## config.mk

```make
export PLATFORM = asap7
export DESIGN_NAME = traffic_light_ctrl
export DESIGN_NICKNAME = d
export VERILOG_FILES = /design/src/rtl/traffic_light_ctrl.sv
export SDC_FILE = /design/constraint.sdc
export NUM_CORES = 1
export LEC_CHECK = 0
export BUFFER_PORTS_ARGS = -buffer_cell BUFx2_ASAP7_75t_R
export CORE_MARGIN = 1
export CORE_UTILIZATION = 59
export CORNER = TC
export CTS_BUF_LIST = BUFx16f_ASAP7_75t_R
export CTS_CLUSTER_SIZE = 10
export DETAILED_ROUTE_END_ITERATION = 10
export GPL_ROUTABILITY_DRIVEN = 0
export PLACE_DENSITY = 0.84
export REMOVE_ABC_BUFFERS = 1
export SYNTH_ARGS = -nofsm -noshare
export SYNTH_HDL_FRONTEND = slang
export SYNTH_SLANG_ARGS = --single-unit
```

## constraint.sdc

```tcl
# times in ps, capacitances in fF
create_clock -name clkIn -period 390 [get_ports clkIn]
set_input_delay 78 -clock clkIn [delete_from_list [all_inputs] [get_ports clkIn]]
set_output_delay 78 -clock clkIn [all_outputs]
set_load 2 [all_outputs]
```

## src/rtl/traffic_light_ctrl.sv

```systemverilog
// Two-way traffic-light controller with a pedestrian phase, stepped by ticks
// derived from the rising edges of the divider's slow square wave.
module traffic_light_ctrl #(
    parameter int GREEN_TICKS  = 8,
    parameter int YELLOW_TICKS = 2,
    parameter int ALLRED_TICKS = 1,
    parameter int WALK_TICKS   = 5,
    parameter int CNT_W        = 4
) (
    input  logic             clkIn,
    input  logic             rstN,
    input  logic             slowClk,
    input  logic             pedReq,
    output logic [2:0]       nsLight,
    output logic [2:0]       ewLight,
    output logic             pedWalk,
    output logic [CNT_W-1:0] remain,
    output logic             tickOut
);

    localparam logic [2:0] NS_GREEN  = 3'd0;
    localparam logic [2:0] NS_YELLOW = 3'd1;
    localparam logic [2:0] ALL_RED_1 = 3'd2;
    localparam logic [2:0] EW_GREEN  = 3'd3;
    localparam logic [2:0] EW_YELLOW = 3'd4;
    localparam logic [2:0] ALL_RED_2 = 3'd5;
    localparam logic [2:0] PED_WALK  = 3'd6;

    localparam logic [CNT_W-1:0] GREEN_LOAD  = CNT_W'(GREEN_TICKS - 1);
    localparam logic [CNT_W-1:0] YELLOW_LOAD = CNT_W'(YELLOW_TICKS - 1);
    localparam logic [CNT_W-1:0] ALLRED_LOAD = CNT_W'(ALLRED_TICKS - 1);
    localparam logic [CNT_W-1:0] WALK_LOAD   = CNT_W'(WALK_TICKS - 1);

    logic             s1, s2, s3;
    logic             tick;
    logic [2:0]       state, state_next;
    logic [CNT_W-1:0] remain_next;
    logic             ped_pending, ped_next;
    logic             phase_done;
    logic [2:0]       ns_next, ew_next;
    logic             walk_next;

    function automatic logic [CNT_W-1:0] dwell_load(input logic [2:0] st);
        case (st)
            NS_GREEN, EW_GREEN:   dwell_load = GREEN_LOAD;
            NS_YELLOW, EW_YELLOW: dwell_load = YELLOW_LOAD;
            PED_WALK:             dwell_load = WALK_LOAD;
            default:              dwell_load = ALLRED_LOAD;
        endcase
    endfunction

    assign tick       = s2 & ~s3;
    assign tickOut    = tick;
    assign phase_done = tick && (remain == '0);

    // NOTE: every output of a combinational block gets a default first, otherwise
    // any path that skips an assignment infers a latch.
    always_comb begin
        state_next  = state;
        remain_next = remain;
        if (phase_done) begin
            case (state)
                NS_GREEN:  state_next = NS_YELLOW;
                NS_YELLOW: state_next = ALL_RED_1;
                ALL_RED_1: state_next = EW_GREEN;
                EW_GREEN:  state_next = EW_YELLOW;
                EW_YELLOW: state_next = ALL_RED_2;
                ALL_RED_2: state_next = ped_pending ? PED_WALK : NS_GREEN;
                default:   state_next = NS_GREEN;
            endcase
            remain_next = dwell_load(state_next);
        end else if (tick) begin
            remain_next = remain - 1'b1;
        end
    end

    // Entering the walk phase clears the request even if the button is held.
    always_comb begin
        ped_next = ped_pending;
        if (phase_done && state == ALL_RED_2 && ped_pending)
            ped_next = 1'b0;
        else if (pedReq && state != PED_WALK)
            ped_next = 1'b1;
    end

    always_comb begin
        ns_next   = 3'b100;
        ew_next   = 3'b100;
        walk_next = 1'b0;
        case (state_next)
            NS_GREEN:  ns_next   = 3'b001;
            NS_YELLOW: ns_next   = 3'b010;
            EW_GREEN:  ew_next   = 3'b001;
            EW_YELLOW: ew_next   = 3'b010;
            PED_WALK:  walk_next = 1'b1;
            default:   ;
        endcase
    end

    // NOTE: state registers use non-blocking assignments so every flop samples
    // the pre-edge values, which keeps the s1->s2->s3 chain a true shift.
    always_ff @(posedge clkIn) begin
        if (!rstN) begin
            s1          <= 1'b0;
            s2          <= 1'b0;
            s3          <= 1'b0;
            state       <= NS_GREEN;
            remain      <= GREEN_LOAD;
            ped_pending <= 1'b0;
            nsLight     <= 3'b001;
            ewLight     <= 3'b100;
            pedWalk     <= 1'b0;
        end else begin
            s1          <= slowClk;
            s2          <= s1;
            s3          <= s2;
            state       <= state_next;
            remain      <= remain_next;
            ped_pending <= ped_next;
            nsLight     <= ns_next;
            ewLight     <= ew_next;
            pedWalk     <= walk_next;
        end
    end

endmodule
```

==> impl_summary.txt, run 1 <==
----------------------------------------------------
[Clock network]
  Root buffer cell ... BUFx16f_ASAP7_75t_R
  Cells resized by post-CTS repair ... 0
  CTS H-tree lvls ... 1
  Clk sinks ... 18
  Clock insertion delay at the later pin of the skew report ... 36 ps
  Number of CTS-inserted buffers ... 3
  Count of buffers added by post-CTS timing repair for setup ... 0
  Clock transition at the registers of the reported paths ... 9 ps
  CTS hold repair buffers ... 0
  CTS tree ... built
  Number of buffers on the longest clock path ... 2

[Die]
  Die height ... 6.542 um
  Number of ports placed on the die boundary ... 16
  Total die area ... 42.80 um^2
  Initial cell density of the core ... 0.6288
  Die X ... 6.542 um
  Site row count ... 16
  Core region area ... 19.36 um^2

[Routing]
  Number of DRC violations after detailed routing ... 0
  DRC violation total after the first TritonRoute iteration ... 23
  Detail Route Antenna Nets ... 0
  Detailed-router iteration count before antenna repair ... 3
  Detail-routed via count per cell ... 5.937
  Via total after detailed routing ... 849
  Wire length per cell ... 1.336 um
  Total routed wirelength ... 191 um

[Timing]
  Slew headroom ... 0.7518
  Slew Limit Fails ... 0
  Setup total negative slack ... 0 ps
  Worst setup slack after layout ... 147.4 ps
  Final min period ... 242.6 ps
  Final hold violations ... 0
  Period utilization ... 0.6220
  Unrepaired setup endpoints after global routing ... no
  Worst clock skew ... 1.395 ps
  Top achievable clock speed ... 4122 MHz
  Worst slew pin tran ... 79.42 ps
  Final setup violation count ... 0

[Yosys]
  Yosys Warn Count ... 1
  Most area-hungry cell type in the Yosys netlist ... DFFHQNx1_ASAP7_75t_R
  Most common flop cell mapped by yosys ... DFFHQNx1_ASAP7_75t_R
  Async set or reset register ratio after synthesis ... 0
  Share of the synthesized area in the top cell type ... 0.4311
  Cell with the most instances after synthesis ... DFFHQNx1_ASAP7_75t_R
  Number of standard cells after synthesis ... 97
  Ranking of synthesized cells by instance count ... DFFHQNx1_ASAP7_75t_R (18), INVx1_ASAP7_75t_R (15), AND2x2_ASAP7_75t_R (9)
  Sequential share of the synthesized area ... 0.4311
  Yosys reg bits ... 18
  Mean post-synth cell area ... 0.1255 um^2
  Area of the mapped netlist ... 12.17 um^2
  Top post-synthesis cells by area ... DFFHQNx1_ASAP7_75t_R (43%), AND2x2_ASAP7_75t_R (6.5%), INVx1_ASAP7_75t_R (5.4%), AND3x1_ASAP7_75t_R (4.3%), AO21x1_ASAP7_75t_R (4.3%)
  Synth cell types ... 26

[Power and ir drop]
  Clock power frac ... 0.550
  Internal portion of total power ... 0.1123 mW
  Switching portion of total power ... 0.1787
  Fraction of power consumed by sequential logic ... 0.416
  Combinational group share of total power ... 0.034
  Leakage dissipation ... 14.15 nW
  Sw power ... 0.02444 mW
  Worst vdd rail ir drop ... 4.142 mV
  Power per standard cell area ... 9205 nW/um^2

[Global routing]
  Pin count of the biggest net entering global routing ... 13
  Via count of the first global-routing pass ... 827
  Total global-route track usage ... 0.06086
  Total global routing overflow ... 0
  Wire length of the first global-routing pass ... 328 um

[Layout]
  Number of cells in the finished layout apart from fillers ... 143
  Fill count ... 92
  Multi-input gate area in the final layout ... 5.715 um^2
  Fraction of the core area covered by cells at the end of the flow ... 0.7673
  Proportion of layout cells with a drive suffix above 1 ... 0.3604
  Area delta synth->final ... 22.04%
  Area taken by flip-flops and latches ... 5.249 um^2
  # nets final ... 116
  Antenna diode instance count ... 0

[Placement]
  Sum of net half-perimeters after detailed placement ... 143 um
  Placement Setup Slack ... 160.8 ps
  Number of placed cells counting well taps ... 139
  Port Buffers ... 15

[Setup path]
  Standard cell with the maximum stage delay on the critical path ... DFFHQNx1_ASAP7_75t_R
  Critical-path maximum fanout ... 5
  Endpoint of the worst-slack reg-to-reg timing path ... state[0]
  Endpoint type of the worst setup path ... output port
  Length in cells of the worst reg-to-reg path ... 4
  R2R Setup Slk ... 163 ps
  CP Cell Sequence ... INVx1, AND2x2, BUFx2
  Arrival time of the worst setup path ... 165 ps
  Required time at the endpoint of the critical path ... 312 ps
  Worst reg2reg path startpoint ... remain[2]
  Setup Crit Path Kind ... flop to output port
  Delay of the slowest cell on the worst path ... 54 ps
  Startpoint types ... flop

[Hold path]
  Worst Hold Path Cells ... 1
  Path class of the lowest-slack min-delay path ... flop to flop
  Source of the worst hold timing path ... s1
  Min-Delay Endpoint ... s2

[Status]
  Run status ... finished clean

[Job]
  Count of max-cap constraint violations ... 0

----------------------------------------------------
-- flip-flops by register name, summed over array words and instances, names as in the netlist --
| signal | cells |
|---|---|
| s1 | 1 |
| s3 | 1 |
| ped_pending | 1 |
| nsLight | 3 |
| remain | 4 |
| ewLight | 3 |
| s2 | 1 |
| pedWalk | 1 |
| state | 3 |
-- through the flow --
step | hold WS (ps) | area [um^2] | total power, mW
3_3_place_gp | 49.16 | 13.84 | 0.06263
2_1_floorplan | 48.86 | 11.81 | 0.06102
5_1_grt | 52.07 | 14.86 | 0.1388
6_report | 49.92 | 14.86 | 0.1368
4_1_cts | 50.06 | 14.86 | 0.1370
3_5_place_dp | 49.90 | 13.84 | 0.06267
-- cells in the final DEF (no fill, tap or decap), drive strengths merged --
cell / instances
AO32: 2
AOI211: 1
AO221: 1
BUF: 18
AOI221: 1
OA22: 1
AND2: 9
OA21: 3
OA211: 3
AO21: 6
OR5: 2
NOR2: 4
OAI21: 1
AND3: 7
AND5: 2
OR3: 4
OR4: 1
NAND2: 4
XNOR2: 1
AOI21: 1
AND4: 2
DFFHQN: 18
INV: 19
-- how the worst max path moves through the flow --
stage / slack [ps] / from / end
floorplan: 172 / remain[3] / nsLight[1]
global placement: 163 / remain[2] / state[0]
detailed placement: 161 / remain[2] / state[0]
CTS: 146 / s2 / tickOut
global route: 139 / s2 / tickOut
finish: 147 / s2 / tickOut
-- critical path: cells and delay by family (launching register included) --
kind,cells,cell delay [ps]
buffers and inverters,2,46
DFF,1,54
and+or+nand+nor,1,28
-- area by class of cell --
type	instances	share of cell area
clock buffers	3	0.06477
clock inverters	1	0.003925
inverters	18	0.05692
multi-input cells	56	0.3847
flip-flops and latches	18	0.3533
well taps	32	0.06281
repair buffers	15	0.07360
-- layer usage --
metal	vias up	wire (um)	global-route usage
M5	0	8	0.03176
M2	429	66	0.1137
M1	357	-	-
M3	51	94	0.1229
M4	12	21	0.02900
M7	-	0	0
M6	0	0	0
-- logic make-up after synthesis --
group / after synthesis / synth area share
AOI/OAI and AO/OA: 20 / 0.1904
xor gates and xnor gates: 1 / 0.01317
buffers and inverters: 23 / 0.09940
DFF: 18 / 0.4311
and+or+nand+nor: 35 / 0.2659
-- power groups by stage --
stage / logic, mW / registers (mW) / clock network [mW]
floorplan: 0.00309 / 0.0579 / 0
detailed placement: 0.00464 / 0.0580 / 0
global placement: 0.00462 / 0.0580 / 0
global route: 0.00492 / 0.0569 / 0.0770
CTS: 0.00466 / 0.0569 / 0.0755
finish: 0.00463 / 0.0569 / 0.0752
No activity file was read; power rests on OpenSTA's default activity.
==> run 2: changes to the inputs <==
--- a/config.mk
+++ b/config.mk
@@ -7,13 +7,13 @@
 export LEC_CHECK = 0
 export BUFFER_PORTS_ARGS = -buffer_cell BUFx2_ASAP7_75t_R
 export CORE_MARGIN = 1
-export CORE_UTILIZATION = 59
+export CORE_UTILIZATION = 54
 export CORNER = TC
 export CTS_BUF_LIST = BUFx16f_ASAP7_75t_R
 export CTS_CLUSTER_SIZE = 10
 export DETAILED_ROUTE_END_ITERATION = 10
 export GPL_ROUTABILITY_DRIVEN = 0
-export PLACE_DENSITY = 0.84
+export PLACE_DENSITY = 0.78
 export REMOVE_ABC_BUFFERS = 1
 export SYNTH_ARGS = -nofsm -noshare
 export SYNTH_HDL_FRONTEND = slang
==> constraint.sdc (replaced) <==
# times in ps, capacitances in fF
create_clock -name clkIn -period 238 [get_ports clkIn]
set_input_delay 47.6 -clock clkIn [delete_from_list [all_inputs] [get_ports clkIn]]
set_output_delay 47.6 -clock clkIn [all_outputs]
set_load 2 [all_outputs]
==> run 2 against run 1 <==
  * Non-clock buffer count rose by 4
  * Setup slack got worse by 130 ps
  * Count of clock-buffer cells in the layout did not move
  * Cell count rose by 4.2%
  * Die area rose by 6.4%
  * Core utilization fell by 5.9 points
  * Critical path type is now flop to flop
  * Largest cell class unchanged
  * Highest routed layer unchanged
==> impl_summary.txt, run 2 (synthesis results as in run 1) <==
----------------------------------------------------
[Status]
  Run status ... finished clean (unchanged)

[Die]
  Site row count ... 17 (was 16)
  Number of ports placed on the die boundary ... 16 (unchanged)
  Core region area ... 21.56 um^2 (was 19.36 um^2)
  Die X ... 6.748 um (was 6.542 um)
  Die height ... 6.748 um (was 6.542 um)
  Initial cell density of the core ... 0.5646 (was 0.6288)
  Total die area ... 45.54 um^2 (was 42.80 um^2)

[Setup path]
  Arrival time of the worst setup path ... 256 ps (was 165 ps)
  Cell mode on critical path ... OR5x1_ASAP7_75t_R
  Endpoint type of the worst setup path ... flop (was output port)
  Delay of the slowest cell on the worst path ... 68 ps (was 54 ps)
  Startpoint types ... flop (unchanged)
  Worst reg2reg path startpoint ... remain[0] (was remain[2])
  R2R Setup Slk ... 14 ps (was 163 ps)
  Standard cell with the maximum stage delay on the critical path ... OR5x1_ASAP7_75t_R (was DFFHQNx1_ASAP7_75t_R)
  Setup Crit Path Kind ... flop to flop (was flop to output port)
  CP Cell Sequence ... NAND2x1, OR5x1, OR5x1, AND3x2 (was INVx1, AND2x2, BUFx2)
  Length in cells of the worst reg-to-reg path ... 4 (unchanged)
  Required time at the endpoint of the critical path ... 270 ps (was 312 ps)
  Critical-path maximum fanout ... 7 (was 5)
  Endpoint of the worst-slack reg-to-reg timing path ... ped_pending (was state[0])

[Clock network]
  Clock insertion delay at the later pin of the skew report ... 36 ps (about the same)
  Cells resized by post-CTS repair ... 0 (unchanged)
  CTS tree ... built (unchanged)
  CTS hold repair buffers ... 0 (unchanged)
  Number of CTS-inserted buffers ... 3 (unchanged)
  CTS H-tree lvls ... 1 (unchanged)
  Clock transition at the registers of the reported paths ... 10 ps (was 9 ps)
  Count of buffers added by post-CTS timing repair for setup ... 0 (unchanged)
  Root buffer cell ... BUFx16f_ASAP7_75t_R (unchanged)
  Clk sinks ... 18 (unchanged)
  Number of buffers on the longest clock path ... 2 (unchanged)

[Routing]
  Detail-routed via count per cell ... 5.859 (was 5.937)
  Wire length per cell ... 1.336 um (about the same)
  Total routed wirelength ... 199 um (was 191 um)
  Detail Route Antenna Nets ... 0 (unchanged)
  M2 Routed Length ... 75 um (was 66 um)
  Number of DRC violations after detailed routing ... 0 (unchanged)
  Routed wire length on M4 ... 15 um (was 21 um)
  Detailed-router iteration count before antenna repair ... 3 (unchanged)
  Via total after detailed routing ... 873 (was 849)
  Highest Signal Layer ... M5 (unchanged)
  DRC violation total after the first TritonRoute iteration ... 41 (was 23)
  M3 layer wire length in the routed design ... 97 um (was 94 um)

[Hold path]
  Source of the worst hold timing path ... slowClk (was s1)
  Path class of the lowest-slack min-delay path ... input pin to flop (was flop to flop)
  Worst Hold Path Cells ... 2 (was 1)
  Min-Delay Endpoint ... s1 (was s2)

[Timing]
  Slew headroom ... 0.7881 (was 0.7518)
  Setup total negative slack ... 0 ps (unchanged)
  Worst setup slack after layout ... 14.47 ps (was 147.4 ps)
  Period utilization ... 0.9392
  Final setup violation count ... 0 (unchanged)
  Final hold violations ... 0 (unchanged)
  Final min period ... 223.5 ps
  Top achievable clock speed ... 4474 MHz
  Slew Limit Fails ... 0 (unchanged)
  Worst clock skew ... 1.462 ps (was 1.395 ps)
  Worst slew pin tran ... 67.82 ps (was 79.42 ps)
  Unrepaired setup endpoints after global routing ... no (unchanged)

[Layout]
  Leading cell type in the layout, fill and taps excluded ... DFFHQNx1_ASAP7_75t_R (unchanged)
  Most frequent cells in the layout ... DFFHQNx1_ASAP7_75t_R (18), INVx1_ASAP7_75t_R (15), BUFx2_ASAP7_75t_R (15) (unchanged)
  Max reg flops ... 4 (unchanged)
  # nets final ... 120 (was 116)
  Proportion of layout cells with a drive suffix above 1 ... 0.3826 (was 0.3604)
  Area delta synth->final ... 25.39% (was 22.04%)
  Antenna diode instance count ... 0 (unchanged)
  Largest register by flop count ... remain (unchanged)

[Power and ir drop]
  Worst vdd rail ir drop ... 6.687 mV (was 4.142 mV)
  Power per standard cell area ... 14,750 nW/um^2 (was 9205 nW/um^2)
  Leakage dissipation ... 14.97 nW (was 14.15 nW)

[Global routing]
  Pin count of the biggest net entering global routing ... 13 (unchanged)
  Wire length of the first global-routing pass ... 339 um (was 328 um)
  Total global-route track usage ... 0.06037 (was 0.06086)
  Via count of the first global-routing pass ... 819 (was 827)
  Total global routing overflow ... 0 (unchanged)

[Placement]
  Port Buffers ... 15 (unchanged)
  Sum of net half-perimeters after detailed placement ... 147.9 um (was 143 um)
  Placement Setup Slack ... 11.00 ps (was 160.8 ps)

[Job]
  Count of max-cap constraint violations ... 0 (unchanged)

----------------------------------------------------
## run 2: cell types whose count changed in the layout (fill, tap and decap cells not counted), sizes merged
cell and delta:
BUF +4
## run 2: through the flow
step | instance area [um^2] | utilization | hold WS [ps] | total power, mW | std cells
after floorplan | 11.81 | - | 48.86 | 0.09998 | 92
after global placement | 14.24 | 0.6606 | 49.35 | 0.1028 | 145
after detailed placement | 14.24 | 0.6606 | 52.73 | 0.1030 | 145
after CTS | 15.27 | 0.7079 | 32.48 | 0.2256 | 149
after global routing | 15.27 | 0.7079 | 31.18 | 0.2295 | 149
final | 15.27 | 0.7079 | 32.20 | 0.2252 | 149
## run 2: layer usage
metal  vias up  global-route usage
M7           -                   0
M1         365                   -
M4          13             0.02791
M5           0             0.03153
M3          38              0.1143
M2         457              0.1243
M6           0                   0
## run 2: worst max-delay path: cells and delay by family (launching register included)
| family | cells | cell delay, ps |
|---|---|---|
| AND/OR/NAND/NOR | 4 | 155 |
| flip-flops | 1 | 63 |
## run 2: how the worst max path moves through the flow
stage	end	slack, ps	start	cells after the start
3_3_place_gp	nsLight[1]	13	remain[0]	4
3_5_place_dp	nsLight[1]	11	remain[0]	4
5_1_grt	nsLight[1]	9	remain[0]	4
4_1_cts	ped_pending	15	remain[0]	4
2_1_floorplan	nsLight[1]	20	remain[3]	4
6_report	ped_pending	14	remain[0]	4
## run 2: power breakdown
group / internal, mW / total [mW] / switching [mW]
combinational: 0.00391 / 0.00799 / 0.00406
clock: 0.0882 / 0.124 / 0.0359
sequential: 0.0920 / 0.0931 / 0.00107
## run 2: layout make-up
type	instances	area (um^2)
Timing Repair Buffer	19	1.443
Multi-Input combinational cell	56	5.715
Inverter	18	0.8456
Clock buffer	3	0.9623
Sequential cell	18	5.249
Clock inverter	1	0.05832
Fill cell	120	6.299
Tap cell	34	0.9914
==> run 3: changes to the inputs <==
--- a/config.mk
+++ b/config.mk
@@ -5,15 +5,18 @@
 export SDC_FILE = /design/constraint.sdc
 export NUM_CORES = 1
 export LEC_CHECK = 0
+export ABC_AREA = 1
+export ABC_CLOCK_PERIOD_IN_PS = 238
 export BUFFER_PORTS_ARGS = -buffer_cell BUFx2_ASAP7_75t_R
 export CORE_MARGIN = 1
-export CORE_UTILIZATION = 54
+export CORE_UTILIZATION = 55
 export CORNER = TC
 export CTS_BUF_LIST = BUFx16f_ASAP7_75t_R
+export CTS_CLUSTER_DIAMETER = 8
 export CTS_CLUSTER_SIZE = 10
 export DETAILED_ROUTE_END_ITERATION = 10
 export GPL_ROUTABILITY_DRIVEN = 0
-export PLACE_DENSITY = 0.78
+export PLACE_DENSITY = 0.79
 export REMOVE_ABC_BUFFERS = 1
 export SYNTH_ARGS = -nofsm -noshare
 export SYNTH_HDL_FRONTEND = slang
==> run 3 against run 2 <==
  * Power fell by 0.25%
  * Non-clock buffer count rose by 9
  * Clock skew rose by 0.36 ps
  * Global-route usage fell by 0.38 points
  * Critical path type unchanged
  * Clock power barely moved
  * Register-to-register slack got worse by 7 ps
==> impl_summary.txt, run 3 <==
----------------------------------------------------
[Timing]
  Final setup violation count ... 0 (unchanged)
  Setup total negative slack ... 0 ps (unchanged)
  Slew Limit Fails ... 0 (unchanged)
  Slew headroom ... 0.7418 (was 0.7881)
  Period utilization ... 0.9682 (was 0.9392)
  Top achievable clock speed ... 4340 MHz (was 4474 MHz)
  Worst setup slack after layout ... 7.566 ps (was 14.47 ps)
  Final hold violations ... 0 (unchanged)
  Worst slew pin tran ... 82.62 ps (was 67.82 ps)
  Final min period ... 230.4 ps (was 223.5 ps)
  Hold Slack ... 33.22 ps (was 32.20 ps)
  Worst clock skew ... 1.824 ps (was 1.462 ps)

[Die]
  Total die area ... 48.85 um^2 (was 45.54 um^2)
  Number of ports placed on the die boundary ... 16 (unchanged)
  Core region area ... 23.88 um^2 (was 21.56 um^2)
  Die height ... 6.989 um (was 6.748 um)
  Initial cell density of the core ... 0.5733 (was 0.5646)
  Site row count ... 18 (was 17)
  Die X ... 6.989 um (was 6.748 um)

[Clock network]
  Clk sinks ... 18 (unchanged)
  Root buffer cell ... BUFx16f_ASAP7_75t_R (unchanged)
  CTS tree ... built (unchanged)
  Clock insertion delay at the later pin of the skew report ... 36 ps (about the same)
  CTS H-tree lvls ... 1 (unchanged)
  Clock transition at the registers of the reported paths ... 10 ps (about the same)
  Number of CTS-inserted buffers ... 3 (unchanged)
  CTS hold repair buffers ... 0 (unchanged)
  Number of buffers on the longest clock path ... 2 (unchanged)

[Routing]
  Detail Route Antenna Nets ... 0 (unchanged)
  Total routed wirelength ... 213 um (was 199 um)
  Detail-routed via count per cell ... 5.153 (was 5.859)
  DRC violation total after the first TritonRoute iteration ... 18 (was 41)
  Detailed-router iteration count before antenna repair ... 2 (was 3)
  Wire length per cell ... 1.253 um (was 1.336 um)
  Via total after detailed routing ... 876 (was 873)
  Number of DRC violations after detailed routing ... 0 (unchanged)

[Yosys]
  Adder and majority cell fraction of the synthesized area ... 0 (unchanged)
  Async set or reset register ratio after synthesis ... 0 (unchanged)
  Most common flop cell mapped by yosys ... DFFHQNx1_ASAP7_75t_R (unchanged)
  Yosys Warn Count ... 1 (unchanged)
  Synthesized-area fraction occupied by ao, oa, aoi and oai cells ... 0.1438 (was 0.1904)
  Cell with the most instances after synthesis ... DFFHQNx1_ASAP7_75t_R (unchanged)
  Area fraction in and, or, nand and nor cells after synthesis ... 0.3482 (was 0.2659)
  Number of standard cells after synthesis ... 105 (was 97)
  Ranking of synthesized cells by instance count ... DFFHQNx1_ASAP7_75t_R (18), INVx1_ASAP7_75t_R (17), NOR2x1_ASAP7_75t_R (13) (was DFFHQNx1_ASAP7_75t_R (18), INVx1_ASAP7_75t_R (15), AND2x2_ASAP7_75t_R (9))
  Xor-xnor portion of the synthesized cell area ... 0.01171 (was 0.01317)
  Sequential share of the synthesized area ... 0.3834 (was 0.4311)
  Area of the mapped netlist ... 13.69 um^2 (was 12.17 um^2)
  Share of the synthesized area in the top cell type ... 0.3834 (was 0.4311)
  Most area-hungry cell type in the Yosys netlist ... DFFHQNx1_ASAP7_75t_R (unchanged)
  Yosys reg bits ... 18 (unchanged)
  Synth cell types ... 30 (was 26)
  Combinational family with the most area after synthesis ... simple AND/OR/NAND/NOR gates (unchanged)
  Top post-synthesis cells by area ... DFFHQNx1_ASAP7_75t_R (38%), NOR2x1_ASAP7_75t_R (8.3%), NAND2x2_ASAP7_75t_R (7.5%), OAI21x1_ASAP7_75t_R (6.0%), INVx1_ASAP7_75t_R (5.4%) (was DFFHQNx1_ASAP7_75t_R (43%), AND2x2_ASAP7_75t_R (6.5%), INVx1_ASAP7_75t_R (5.4%), AND3x1_ASAP7_75t_R (4.3%), AO21x1_ASAP7_75t_R (4.3%))
  Mean post-synth cell area ... 0.1304 um^2 (was 0.1255 um^2)

[Power and ir drop]
  Combinational group share of total power ... 0.033 (was 0.035)
  Internal portion of total power ... 0.1829 mW (was 0.1842 mW)
  Leakage dissipation ... 18.82 nW (was 14.97 nW)
  Clock power frac ... 0.552 (was 0.551)
  Worst vdd rail ir drop ... 8.256 mV (was 6.687 mV)
  Post-layout total power ... 0.2246 mW (was 0.2252 mW)
  Switching portion of total power ... 0.1858 (was 0.1821)
  Sw power ... 0.04173 mW (was 0.04100 mW)
  Power per standard cell area ... 12,660 nW/um^2 (was 14,750 nW/um^2)
  Fraction of power consumed by sequential logic ... 0.415 (was 0.413)

[Global routing]
  Via count of the first global-routing pass ... 833 (was 819)
  Pin count of the biggest net entering global routing ... 11 (was 13)
  Total global-route track usage ... 0.05652 (was 0.06037)
  Wire length of the first global-routing pass ... 351 um (was 339 um)
  Total global routing overflow ... 0 (unchanged)

[Layout]
  Fraction of the core area covered by cells at the end of the flow ... 0.7430 (was 0.7079)
  Proportion of layout cells with a drive suffix above 1 ... 0.4328 (was 0.3826)
  Largest register by flop count ... remain (unchanged)
  Final Instance Area ... 17.74 um^2 (was 15.27 um^2)
  Area taken by flip-flops and latches ... 5.278 um^2 (was 5.249 um^2)
  Max reg flops ... 4 (unchanged)
  Leading cell type in the layout, fill and taps excluded ... INVx1_ASAP7_75t_R (was DFFHQNx1_ASAP7_75t_R)
  Antenna diode instance count ... 0 (unchanged)
  Area delta synth->final ... 29.60% (was 25.39%)
  Most frequent cells in the layout ... INVx1_ASAP7_75t_R (17), DFFHQNx1_ASAP7_75t_R (16), BUFx2_ASAP7_75t_R (15) (was DFFHQNx1_ASAP7_75t_R (18), INVx1_ASAP7_75t_R (15), BUFx2_ASAP7_75t_R (15))
  # nets final ... 139 (was 120)
  Number of cells in the finished layout apart from fillers ... 170 (was 149)
  Multi-input gate area in the final layout ... 6.896 um^2 (was 5.715 um^2)
  Fill count ... 112 (was 120)

[Setup path]
  Endpoint type of the worst setup path ... flop (unchanged)
  Setup Crit Path Kind ... flop to flop (unchanged)
  R2R Setup Slk ... 8 ps (was 14 ps)
  Required time at the endpoint of the critical path ... 261 ps (was 270 ps)
  Arrival time of the worst setup path ... 254 ps (was 256 ps)
  Startpoint types ... flop (unchanged)
  Critical-path maximum fanout ... 5 (was 7)

[Placement]
  Post-detailed-placement cell area ... 16.43 um^2 (was 14.24 um^2)
  Sum of net half-perimeters after detailed placement ... 161.5 um (was 147.9 um)
  Number of placed cells counting well taps ... 163 (was 145)
  Port Buffers ... 15 (unchanged)
  Placement Setup Slack ... 3.188 ps (was 11.00 ps)

[Hold path]
  Path class of the lowest-slack min-delay path ... input pin to flop (unchanged)

[Status]
  Run status ... finished clean (unchanged)

[Job]
  Count of max-cap constraint violations ... 0 (unchanged)

----------------------------------------------------
[run 3: changes by cell type after synthesis, moves of 3 or more]
| cell | before | now |
|---|---|---|
| AND2x2_ASAP7_75t_R | 9 | 3 |
| AND3x1_ASAP7_75t_R | 6 | 2 |
| BUFx2_ASAP7_75t_R | 5 | 1 |
| NAND2x2_ASAP7_75t_R | 0 | 7 |
| NAND3x1_ASAP7_75t_R | 0 | 3 |
| NOR2x1_ASAP7_75t_R | 4 | 13 |
| OA211x2_ASAP7_75t_R | 3 | 0 |
| OAI21x1_ASAP7_75t_R | 1 | 7 |
[run 3: cell type report]
class / count / area share
multi-input cells: 60 / 0.3887
flip-flops and latches: 18 / 0.2975
repair buffers: 28 / 0.1257
inverters: 24 / 0.07149
well taps: 36 / 0.05916
clock buffers: 3 / 0.05423
clock inverters: 1 / 0.003287
[run 3: repair_timing]
action,in CTS,in global routing
endpoints found under the setup margin,0,3
setup buffers,0,3
gates resized for setup,0,2
[run 3: cell families (layout without fill, tap and decap cells)]
| kind of cell | after synthesis | in the layout |
|---|---|---|
| AO/OA/AOI/OAI | 17 | 17 |
| AND/OR/NAND/NOR | 42 | 42 |
| flip-flops | 18 | 18 |
| buffers and inverters | 27 | 56 |
| XOR/XNOR | 1 | 1 |
[run 3: layer usage]
| metal | track usage | vias to the layer above | routed length, um |
|---|---|---|---|
| M1 | - | 377 | - |
| M5 | 0.02239 | 0 | 7 |
| M4 | 0.02359 | 13 | 13 |
| M6 | 0 | 0 | 0 |
| M3 | 0.1156 | 34 | 110 |
| M7 | 0 | - | 0 |
| M2 | 0.1141 | 452 | 81 |
[run 3: power by group through the flow]
stage	combinational (mW)	clock [mW]	sequential [mW]
floorplan	0.00447	0	0.0949
global placement	0.00723	0	0.0950
detailed placement	0.00735	0	0.0950
CTS	0.00741	0.125	0.0931
global route	0.00771	0.129	0.0930
finish	0.00737	0.124	0.0931
[run 3: worst paths after layout]
kind / startpoint / cells after the start / to
max: remain[1] / 8 / nsLight[0]
min: slowClk / 2 / s1
max reg2reg: remain[1] / 8 / nsLight[0]
min reg2reg: s1 / 1 / s2
[run 3: critical path: stages (launching register included)]
cell                  delay [ps]
DFFHQNx1_ASAP7_75t_R          61
NAND2x1_ASAP7_75t_R           27
NOR2x1_ASAP7_75t_R            20
NAND2x2_ASAP7_75t_R           21
OAI21x1_ASAP7_75t_R           16
NAND2x2_ASAP7_75t_R           23
INVx3_ASAP7_75t_R             13
NOR2x2_ASAP7_75t_R            14
AO21x2_ASAP7_75t_R            21
